[src/rtl/uart_frame_loader_if.sv]
// Byte-in / write-out bundle between the UART receiver, the frame loader and the SoC write mux.
`timescale 1ns/1ps
interface uart_frame_loader_if #(
  parameter int unsigned WIDTH_A = 32,
  parameter int unsigned WIDTH_D = 32
);
  logic               rx_valid;
  logic [7:0]         rx_data;
  logic               wr_en;
  logic [WIDTH_A-1:0] wr_addr;
  logic [WIDTH_D-1:0] wr_data;
  logic               busy;
  logic               err_end;
  logic               err_sum;
  logic               err_timeout;

  // Byte source / write sink side (host model, SoC glue)
  modport master (
    output rx_valid, rx_data,
    input  wr_en, wr_addr, wr_data, busy, err_end, err_sum, err_timeout
  );

  // Frame decoder side
  modport slave (
    input  rx_valid, rx_data,
    output wr_en, wr_addr, wr_data, busy, err_end, err_sum, err_timeout
  );
endinterface

[src/rtl/uart_frame_loader.sv]
// Decodes single (0xAA) and checksummed burst (0xAB) loader frames from a UART byte
// stream into one-cycle write strobes, with an inter-byte timeout for resync.
`timescale 1ns/1ps
module uart_frame_loader #(
  parameter int unsigned WIDTH_A       = 32,
  parameter int unsigned WIDTH_D       = 32,
  parameter int unsigned TIMEOUT       = 50000,
  parameter int unsigned COUNTER_WIDTH = 16
) (
  input  logic                 clk,
  input  logic                 reset,
  uart_frame_loader_if.slave   bus
);

  localparam int unsigned ABYTES = WIDTH_A / 8;
  localparam int unsigned DBYTES = WIDTH_D / 8;
  localparam int unsigned MAXB   = (ABYTES > DBYTES) ? ABYTES : DBYTES;
  localparam int unsigned BCNT_W = $clog2(MAXB + 1);

  localparam logic [7:0] START_SINGLE = 8'hAA;
  localparam logic [7:0] START_BURST  = 8'hAB;
  localparam logic [7:0] END_BYTE     = 8'h55;

  typedef enum logic [2:0] {
    S_IDLE,
    S_ADDR,
    S_COUNT,
    S_DATA,
    S_SUM,
    S_END
  } state_t;

  state_t                   state, state_d;
  logic [BCNT_W-1:0]        bcnt, bcnt_d;
  logic [7:0]               wcnt, wcnt_d;
  logic [WIDTH_A-1:0]       addr_q, addr_d;
  logic [WIDTH_D-1:0]       data_q, data_d;
  logic [7:0]               sum_q, sum_d;
  logic                     burst_q, burst_d;
  logic [COUNTER_WIDTH-1:0] tcnt, tcnt_d;

  logic                     wr_en_q, wr_en_d;
  logic [WIDTH_A-1:0]       wr_addr_q, wr_addr_d;
  logic [WIDTH_D-1:0]       wr_data_q, wr_data_d;
  logic                     busy_q, busy_d;
  logic                     err_end_q, err_end_d;
  logic                     err_sum_q, err_sum_d;
  logic                     err_timeout_q, err_timeout_d;

  logic [WIDTH_A-1:0]       addr_shift;
  logic [WIDTH_D-1:0]       data_shift;

  // Fields arrive LSB first: each new byte enters at the top and earlier bytes move down
  assign addr_shift = (addr_q >> 8) | (WIDTH_A'(bus.rx_data) << (WIDTH_A - 8));
  assign data_shift = (data_q >> 8) | (WIDTH_D'(bus.rx_data) << (WIDTH_D - 8));

  // Next-state, datapath and registered-output next values
  always_comb begin
    state_d       = state;
    bcnt_d        = bcnt;
    wcnt_d        = wcnt;
    addr_d        = addr_q;
    data_d        = data_q;
    sum_d         = sum_q;
    burst_d       = burst_q;
    tcnt_d        = tcnt;
    wr_en_d       = 1'b0;
    wr_addr_d     = wr_addr_q;
    wr_data_d     = wr_data_q;
    err_end_d     = 1'b0;
    err_sum_d     = 1'b0;
    err_timeout_d = 1'b0;

    if (state == S_IDLE || bus.rx_valid) begin
      tcnt_d = '0;
    end else begin
      tcnt_d = tcnt + COUNTER_WIDTH'(1);
    end

    if (bus.rx_valid) begin
      unique case (state)
        S_IDLE: begin
          if (bus.rx_data == START_SINGLE || bus.rx_data == START_BURST) begin
            state_d = S_ADDR;
            burst_d = (bus.rx_data == START_BURST);
            bcnt_d  = '0;
            sum_d   = '0;
          end
        end
        S_ADDR: begin
          addr_d = addr_shift;
          sum_d  = sum_q + bus.rx_data;
          if (bcnt == BCNT_W'(ABYTES - 1)) begin
            bcnt_d  = '0;
            state_d = burst_q ? S_COUNT : S_DATA;
          end else begin
            bcnt_d = bcnt + BCNT_W'(1);
          end
        end
        S_COUNT: begin
          wcnt_d  = bus.rx_data;
          sum_d   = sum_q + bus.rx_data;
          bcnt_d  = '0;
          state_d = S_DATA;
        end
        S_DATA: begin
          data_d = data_shift;
          sum_d  = sum_q + bus.rx_data;
          if (bcnt == BCNT_W'(DBYTES - 1)) begin
            bcnt_d = '0;
            if (burst_q) begin
              // Count 0 wraps to 255 on the first word, so 0 encodes 256 words
              wr_en_d   = 1'b1;
              wr_addr_d = addr_q;
              wr_data_d = data_shift;
              addr_d    = addr_q + WIDTH_A'(1);
              wcnt_d    = wcnt - 8'd1;
              if (wcnt == 8'd1) begin
                state_d = S_SUM;
              end
            end else begin
              state_d = S_END;
            end
          end else begin
            bcnt_d = bcnt + BCNT_W'(1);
          end
        end
        S_SUM: begin
          err_sum_d = (bus.rx_data != sum_q);
          state_d   = S_END;
        end
        S_END: begin
          if (bus.rx_data == END_BYTE) begin
            if (!burst_q) begin
              wr_en_d   = 1'b1;
              wr_addr_d = addr_q;
              wr_data_d = data_q;
            end
          end else begin
            err_end_d = 1'b1;
          end
          state_d = S_IDLE;
        end
        default: state_d = S_IDLE;
      endcase
    end else if (state != S_IDLE && tcnt == COUNTER_WIDTH'(TIMEOUT - 1)) begin
      state_d       = S_IDLE;
      err_timeout_d = 1'b1;
      tcnt_d        = '0;
    end

    busy_d = (state_d != S_IDLE);
  end

  // State, datapath and output registers
  always_ff @(posedge clk or negedge reset) begin
    if (!reset) begin
      state         <= S_IDLE;
      bcnt          <= '0;
      wcnt          <= '0;
      addr_q        <= '0;
      data_q        <= '0;
      sum_q         <= '0;
      burst_q       <= 1'b0;
      tcnt          <= '0;
      wr_en_q       <= 1'b0;
      wr_addr_q     <= '0;
      wr_data_q     <= '0;
      busy_q        <= 1'b0;
      err_end_q     <= 1'b0;
      err_sum_q     <= 1'b0;
      err_timeout_q <= 1'b0;
    end else begin
      state         <= state_d;
      bcnt          <= bcnt_d;
      wcnt          <= wcnt_d;
      addr_q        <= addr_d;
      data_q        <= data_d;
      sum_q         <= sum_d;
      burst_q       <= burst_d;
      tcnt          <= tcnt_d;
      wr_en_q       <= wr_en_d;
      wr_addr_q     <= wr_addr_d;
      wr_data_q     <= wr_data_d;
      busy_q        <= busy_d;
      err_end_q     <= err_end_d;
      err_sum_q     <= err_sum_d;
      err_timeout_q <= err_timeout_d;
    end
  end

  assign bus.wr_en       = wr_en_q;
  assign bus.wr_addr     = wr_addr_q;
  assign bus.wr_data     = wr_data_q;
  assign bus.busy        = busy_q;
  assign bus.err_end     = err_end_q;
  assign bus.err_sum     = err_sum_q;
  assign bus.err_timeout = err_timeout_q;

endmodule

[src/flat_wrapper.sv]
// flat-port wrapper written by rule: the top's interface ports become plain ports
module uart_frame_loader_flat 
#(
  parameter int unsigned WIDTH_A       = 32,
  parameter int unsigned WIDTH_D       = 32,
  parameter int unsigned TIMEOUT       = 50000,
  parameter int unsigned COUNTER_WIDTH = 16
)
  (clk, reset, bus_rx_valid, bus_rx_data, bus_wr_en, bus_wr_addr, bus_wr_data, bus_busy, bus_err_end, bus_err_sum, bus_err_timeout);
  uart_frame_loader_if #(.WIDTH_A(WIDTH_A), .WIDTH_D(WIDTH_D)) bus_i ();
  input  logic clk;
  input  logic reset;
  input wire logic [$bits(bus_i.rx_valid)-1:0] bus_rx_valid;
  input wire logic [$bits(bus_i.rx_data)-1:0] bus_rx_data;
  output wire logic [$bits(bus_i.wr_en)-1:0] bus_wr_en;
  output wire logic [$bits(bus_i.wr_addr)-1:0] bus_wr_addr;
  output wire logic [$bits(bus_i.wr_data)-1:0] bus_wr_data;
  output wire logic [$bits(bus_i.busy)-1:0] bus_busy;
  output wire logic [$bits(bus_i.err_end)-1:0] bus_err_end;
  output wire logic [$bits(bus_i.err_sum)-1:0] bus_err_sum;
  output wire logic [$bits(bus_i.err_timeout)-1:0] bus_err_timeout;
  assign bus_i.rx_valid = bus_rx_valid;
  assign bus_i.rx_data = bus_rx_data;
  assign bus_wr_en = bus_i.wr_en;
  assign bus_wr_addr = bus_i.wr_addr;
  assign bus_wr_data = bus_i.wr_data;
  assign bus_busy = bus_i.busy;
  assign bus_err_end = bus_i.err_end;
  assign bus_err_sum = bus_i.err_sum;
  assign bus_err_timeout = bus_i.err_timeout;
  uart_frame_loader #(.WIDTH_A(WIDTH_A), .WIDTH_D(WIDTH_D), .TIMEOUT(TIMEOUT), .COUNTER_WIDTH(COUNTER_WIDTH)) u_core (.clk(clk), .reset(reset), .bus(bus_i));
endmodule
[config.mk]
export PLATFORM = ihp-sg13g2
export DESIGN_NAME = uart_frame_loader_flat
export DESIGN_NICKNAME = d
export VERILOG_FILES = /design/src/rtl/uart_frame_loader_if.sv /design/src/rtl/uart_frame_loader.sv /design/src/flat_wrapper.sv
export SDC_FILE = /design/constraint.sdc
export NUM_CORES = 1
export LEC_CHECK = 0
export BUFFER_PORTS_ARGS = -buffer_cell sg13g2_buf_2
export CAP_MARGIN = 10
export CORE_MARGIN = 20
export CORE_UTILIZATION = 35
export CTS_BUF_LIST = sg13g2_buf_8
export CTS_CLUSTER_DIAMETER = 120
export CTS_CLUSTER_SIZE = 7
export DETAILED_ROUTE_END_ITERATION = 6
export GPL_TIMING_DRIVEN = 1
export PLACE_DENSITY = 0.61
export REMOVE_ABC_BUFFERS = 1
export SYNTH_ARGS = -nofsm -noshare
export SYNTH_HDL_FRONTEND = slang
export SYNTH_SLANG_ARGS = --single-unit
[constraint.sdc]
create_clock -name clk -period 4.89 [get_ports clk]
set_clock_uncertainty 0.15 [all_clocks]
set_input_delay 0.2445 -clock clk [delete_from_list [all_inputs] [get_ports clk]]
set_output_delay 0.2445 -clock clk [all_outputs]
set_load 0.02 [all_outputs]
## After elaboration in Yosys (flattened, before gate mapping)

Index checks and enable logic that the tools add are counted.

| word-level totals | value |
|---|---|
| word-level logic and storage cells | 105 |
| register bits | 172 |
| input port bits | 11 |

| operators by class | value |
|---|---|
| bitwise gates (word level) | 2 |
| $add $sub $neg | 5 |
| equal/unequal tests | 17 |
| multiplexer cells | 46 |
| reductions and logical operators | 20 |

Operators by type and width:

| cell | number |
|---|---|
| 32-bit two-way mux | 10 |
| 32-bit case mux with 2 select lines | 3 |
| 24-bit by 32-bit OR with 32-bit output | 2 |
| 16-bit two-way mux | 3 |
| 32-bit by 1-bit adder with 32-bit output, second input constant | 1 |
| 8-bit case mux with 2 select lines | 2 |
| 3-bit two-way mux | 9 |
| 8-bit two-way mux | 3 |
| 16-bit by 1-bit adder with 16-bit output, second input constant | 1 |
| 16-bit equality test, second input constant | 1 |
| 8-bit equality test, second input constant | 2 |
| 3-bit case mux with 5 select lines | 1 |
| 1-bit two-way mux | 13 |
| 3-bit by 2-bit equality test with 1-bit output, second input constant | 3 |
| 3-bit case mux with 3 select lines | 1 |
| 3-bit AND reduction | 3 |
| 3-bit nonzero test | 3 |
| 8-bit adder | 1 |
| 8-bit by 1-bit equality test with 1-bit output, second input constant | 1 |
| 8-bit by 7-bit equality test with 1-bit output, second input constant | 1 |
| 8-bit != test | 1 |
| 4-bit AND reduction | 2 |
| 2-bit nonzero test | 4 |
| 8-bit by 1-bit subtractor with 8-bit output, second input constant | 1 |
| 13 further kinds | 18 |

## Logic depth before layout (Yosys ltp)

| logic depth | value |
|---|---|
| depth after elaboration | 7 |
| mapped depth | 12 |
| gate-level depth less buffers | 8 |

## Least setup slack after synthesis

Ideal clock, no wire load.

| path | value |
|---|---|
| path type | reg2reg |
| start point | register u_core.addr_q[0] |
| end point | register u_core.addr_q[31] |
| setup time | 0.128 ns |
| path slack | 3.098 ns |
| clock period less this slack | 1.792 ns |
| stages on the path, launching flop included | 11 |
| arrival time | 1.513 ns |
| buffers on the path | 2 |
| cell sequence | dfrbpq_1 > buf_8 > and3_1 > buf_2 > and4_1 > nand4_1 > nor4_2 > nand4_1 > or2_1 > a21o_1 > a22oi_1 |

| on the way | value |
|---|---|
| word-level cells in the longest chain between the ends | 4 |

RTL lines:

| element | RTL line | text |
|---|---|---|
| from (decl) | uart_frame_loader.sv:36 | `logic [WIDTH_A-1:0] addr_q, addr_d;` |
| from (signal assigned) | uart_frame_loader.sv:177 | `addr_q <= addr_d;` |
| 32-bit by 1-bit adder with 32-bit output | uart_frame_loader.sv:116 | `addr_d = addr_q + WIDTH_A'(1);` |
| 32-bit two-way mux | uart_frame_loader.sv:111 | `if (burst_q) begin` |
| 32-bit two-way mux | uart_frame_loader.sv:109 | `if (bcnt == BCNT_W'(DBYTES - 1)) begin` |
| 32-bit case mux with 2 select lines | uart_frame_loader.sv:81 | `unique case (state)` |

Every way passes these cells. The select of a mux whose other input is x is not followed.
A chain may end at the register's enable or synchronous reset.

## Final worst setup path

| path | value |
|---|---|
| start point | input bus_rx_data[6] |
| end point | register u_core.wr_addr_q[3], in the netlist u_core.bus.wr_addr[3] |

| on the way | value |
|---|---|
| word-level cells in the longest chain between the ends | 3 |

RTL lines:

| element | RTL line | text |
|---|---|---|
| from (decl) | flat_wrapper.sv:14 | `input wire logic [$bits(bus_i.rx_data)-1:0] bus_rx_data;` |
| 8-bit by 7-bit equality test with 1-bit output | uart_frame_loader.sv:133 | `if (bus.rx_data == END_BYTE) begin` |
| 2-bit by 1-bit != test with 1-bit output (no line) | n/a |  |
| 6-bit AND reduction (no line) | n/a |  |
| to (signal assigned) | uart_frame_loader.sv:183 | `wr_addr_q <= wr_addr_d;` |
| to (decl) | uart_frame_loader.sv:43 | `logic [WIDTH_A-1:0] wr_addr_q, wr_addr_d;` |

Every way passes these cells.

==> results.rst <==
.. list-table::
   :header-rows: 1

   * - Metric
     - Value
   * - Clock sink total
     - 172
   * - Global-route total usage across every layer
     - 6.07%
   * - Share of the clock period used by the worst path
     - 53.9%
   * - Final hold viol count
     - 0
   * - Failing checks
     - max-fanout violations
   * - Synthesized area
     - 15,500 um2
   * - Ratio of cells with drive above 1 in the final layout
     - 12.4%
   * - Post-layout minimum cycle time
     - 2640 ps
   * - Hold-fix buffers at CTS
     - 3
   * - Cell at the root of the clock tree
     - sg13g2_buf_8
   * - Crit path DAT
     - 2670 ps
   * - Count of max-cap constraint violations
     - 0
   * - Achievable clock frequency
     - 379 MHz
   * - Cell area power density
     - 239 nW/um2
   * - Clock tree buffer depth
     - 3
   * - CP Launch Type
     - input pin
   * - First-pass GRT wire length
     - 44,900 um
   * - Largest fanout on the critical path
     - 8
   * - Register clock-pin slew on the reported worst setup and hold paths
     - 30 ps
   * - Detailed-route wire length
     - 28,200 um
   * - Setup repair after global routing missed its margin
     - no
   * - Routed length per placed instance
     - 26.8 um
   * - Vertical extent of the die
     - 250 um
   * - Hold Crit Class
     - in -> reg
   * - Antenna violations before repair
     - 0
   * - Iter 0 DRT Violations
     - 301
   * - Final estimated routing congestion in global placement
     - 0.467
   * - Leakage power
     - 1680 nW
   * - Layout Cell Area excl Fill
     - 17,500 um2
   * - Proportion of synthesized chip area in sequential cells
     - 54.5%
   * - Overall die width
     - 250 um
   * - Sw frac
     - 23.0%
   * - Maximum resistive drop on vdd
     - 3200 uV
   * - Row count
     - 54
   * - Worst Path Class, Setup
     - in -> reg
   * - Total Negative Setup Slacks
     - 0 ps
   * - Actual transition at the worst max-transition pin
     - 385 ps
   * - Die ar.
     - 62,600 um2
   * - Post-DRT Antenna Nets
     - 0
   * - Cells on Worst Hold Path
     - 2
   * - Effective utilization at floorplan
     - 36.1%
   * - Avg Synthesized Cell Area
     - 17.4 um2
   * - Portion of total power attributed to the clock network
     - 27.7%
   * - Final net count
     - 1,052
   * - Placed Area
     - 16,300 um2
   * - Maximum number of pins on one net before global-route repair
     - 17
   * - Final count of negative-setup-slack endpoints
     - 0
   * - Portion of total power attributed to combinational logic
     - 14.4%
   * - DRC violation count after routing
     - 0
   * - Sequential group share of total power
     - 57.8%
   * - Number of levels in the clock H-tree
     - 5
   * - Worst reg2reg path depth
     - 9
   * - Pins over their slew limit
     - 0
   * - Number of global-route vias before repair
     - 6,847
   * - Total of buffers placed on input and output ports
     - 79
   * - Post-CTS Setup Inserts
     - 0
   * - P&R area growth vs syn
     - 13.5%
   * - Headroom to the max-slew limit
     - 84.6%
   * - Clock Latency Late Sink
     - 310 ps
   * - Antenna diode count
     - 0
   * - First-pass iteration count of the detailed router
     - 4
   * - CP Capture Type
     - register
   * - Tap cells
     - 0
   * - Number of distinct standard cells referenced by the synthesized netlist
     - 29
   * - YS warnings
     - 1
   * - Number of I/O pins
     - 80
   * - Endpoint required time on the critical path
     - 4920 ps
   * - Internal power
     - 3.22 mW
   * - Sum of net half-perimeters after detailed placement
     - 21,000 um
   * - Pins over their fanout limit
     - 1
   * - Switching pwr
     - 964 uW
   * - Clock tree from TritonCTS
     - built
   * - Number of gates given a new drive strength after cts
     - 0
   * - Total CTS buffers
     - 49
   * - Detail-routed via count per cell
     - 6.18
   * - Outcome
     - finished, violations left
   * - Synth Register Bits
     - 172
   * - Cells after Synth
     - 889
   * - Area of the core region
     - 42,800 um2
   * - Via total after detailed routing
     - 6,500
   * - Global route total overflow
     - 0
-- worst paths after layout --
path	from	to	slack, ps
min in group asynchronous	reset	u_core.bus.wr_data[0]	360
max	bus_rx_data[6]	u_core.bus.wr_addr[3]	2250
min	bus_rx_data[7]	u_core.data_q[31]	50
max reg2reg	u_core.state[2]	u_core.bus.wr_addr[3]	2550
max in group asynchronous	reset	u_core.addr_q[9]	2920
min reg2reg	u_core.bcnt[2]	u_core.bcnt[2]	120
-- power by group through the flow --
stage	Combinational [mW]	Clock (mW)	Sequential, mW
floorplan	0.424	0	2.38
finish	0.604	1.16	2.42
detailed placement	0.598	0	2.44
CTS	0.603	1.17	2.42
global route	0.683	1.24	2.45
global placement	0.588	0	2.44
-- layout make-up --
| class | instances | area (um2) |
|---|---|---|
| timing repair buffer | 178 | 1470 |
| fill | 2613 | 25300 |
| clock buffer | 49 | 1160 |
| sequential | 172 | 8430 |
| inverter | 29 | 158 |
| multi-input combinational | 611 | 6270 |
| clock inverter | 12 | 65.3 |
-- logic make-up after synthesis --
kind of cell	synth area share, %
DFF	54.5
buffers and inverters	4.91
muxes	7.87
AOI/OAI and AO/OA	14.5
xor gates and xnor gates	2.63
and+or+nand+nor	15.6
-- Yosys cell counts, drive strengths merged --
cell type	instances	share of area [%]
xnor2	15	1.4
o21ai	84	4.9
and2	45	2.6
xor2	13	1.2
nand2	48	2.3
nand3b	2	0.16
or2	6	0.35
nor3	10	0.63
mux2	67	7.9
or3	4	0.33
nor4	10	0.77
a221oi	2	0.19
and4	5	0.47
nand2b	12	0.70
buf	77	3.9
nor2	89	4.2
a21o	13	1.1
nand3	24	1.4
and3	7	0.58
a21oi	125	7.3
inv	29	1.0
a22oi	14	0.98
nor2b	4	0.23
dfrbpq	172	55
nand4	12	0.85
-- critical path, stage by stage --
cell and delay (ps):
sg13g2_dlygate4sd3_1 360, sg13g2_buf_2 120, sg13g2_inv_1 100, sg13g2_nor4_1 170, sg13g2_nand4_1 210, sg13g2_or3_1 190, sg13g2_a21oi_1 320, sg13g2_buf_1 230
sg13g2_buf_1 150, sg13g2_buf_1 160, sg13g2_buf_1 220, sg13g2_mux2_1 200
-- state kept, by name, summed over array words and instances (netlist names) --
signal and count:
u_core.sum_q 8, u_core.state 3, u_core.bus.wr_en 1, u_core.bus.busy 1
u_core.bus.wr_data 32, u_core.burst_q 1, u_core.bus.wr_addr 32, u_core.bus.err_timeout 1
u_core.bus.err_end 1, u_core.wcnt 8, u_core.bus.err_sum 1, u_core.tcnt 16
u_core.data_q 32, u_core.bcnt 3, u_core.addr_q 32
-- placed cells by master (no fill, tap or decap), types with 2 or more instances in the layout --
master,count
sg13g2_a21o_1,13
sg13g2_a21oi_1,125
sg13g2_a221oi_1,2
sg13g2_a22oi_1,14
sg13g2_and2_1,45
sg13g2_and3_1,7
sg13g2_and4_1,5
sg13g2_buf_1,95
sg13g2_buf_2,79
sg13g2_buf_8,49
sg13g2_dfrbpq_1,172
sg13g2_dlygate4sd3_1,4
sg13g2_inv_1,41
sg13g2_mux2_1,67
sg13g2_nand2_1,48
sg13g2_nand2b_1,12
sg13g2_nand3_1,24
sg13g2_nand3b_1,2
sg13g2_nand4_1,12
sg13g2_nor2_1,89
sg13g2_nor2b_1,4
sg13g2_nor3_1,9
sg13g2_nor4_1,9
sg13g2_o21ai_1,84
sg13g2_or2_1,6
sg13g2_or3_1,4
sg13g2_xnor2_1,15
sg13g2_xor2_1,13
-- metal layers --
| layer | GRT usage, % | vias up | routed length, um |
|---|---|---|---|
| Metal1 | - | 3504 | - |
| Metal2 | 15.1 | 2902 | 15200 |
| Metal3 | 9.69 | 91 | 12500 |
| Metal4 | 0.0561 | 3 | 448 |
| Metal5 | 0 | - | 13 |
-- metrics by stage --
step	hold WS (ps)	setup WS (ps)	power [mW]	util (%)	instances
6_report	51.1	2250	4.19	41.0	1051
5_1_grt	2.36	2060	4.37	41.0	1051
4_1_cts	22.5	2510	4.20	40.9	1050
3_5_place_dp	113	2280	3.04	38.0	986
3_3_place_gp	110	2320	3.02	38.0	986
2_1_floorplan	96.5	312	2.81	-	812
Note: power is estimated with default switching activity, not from simulation.
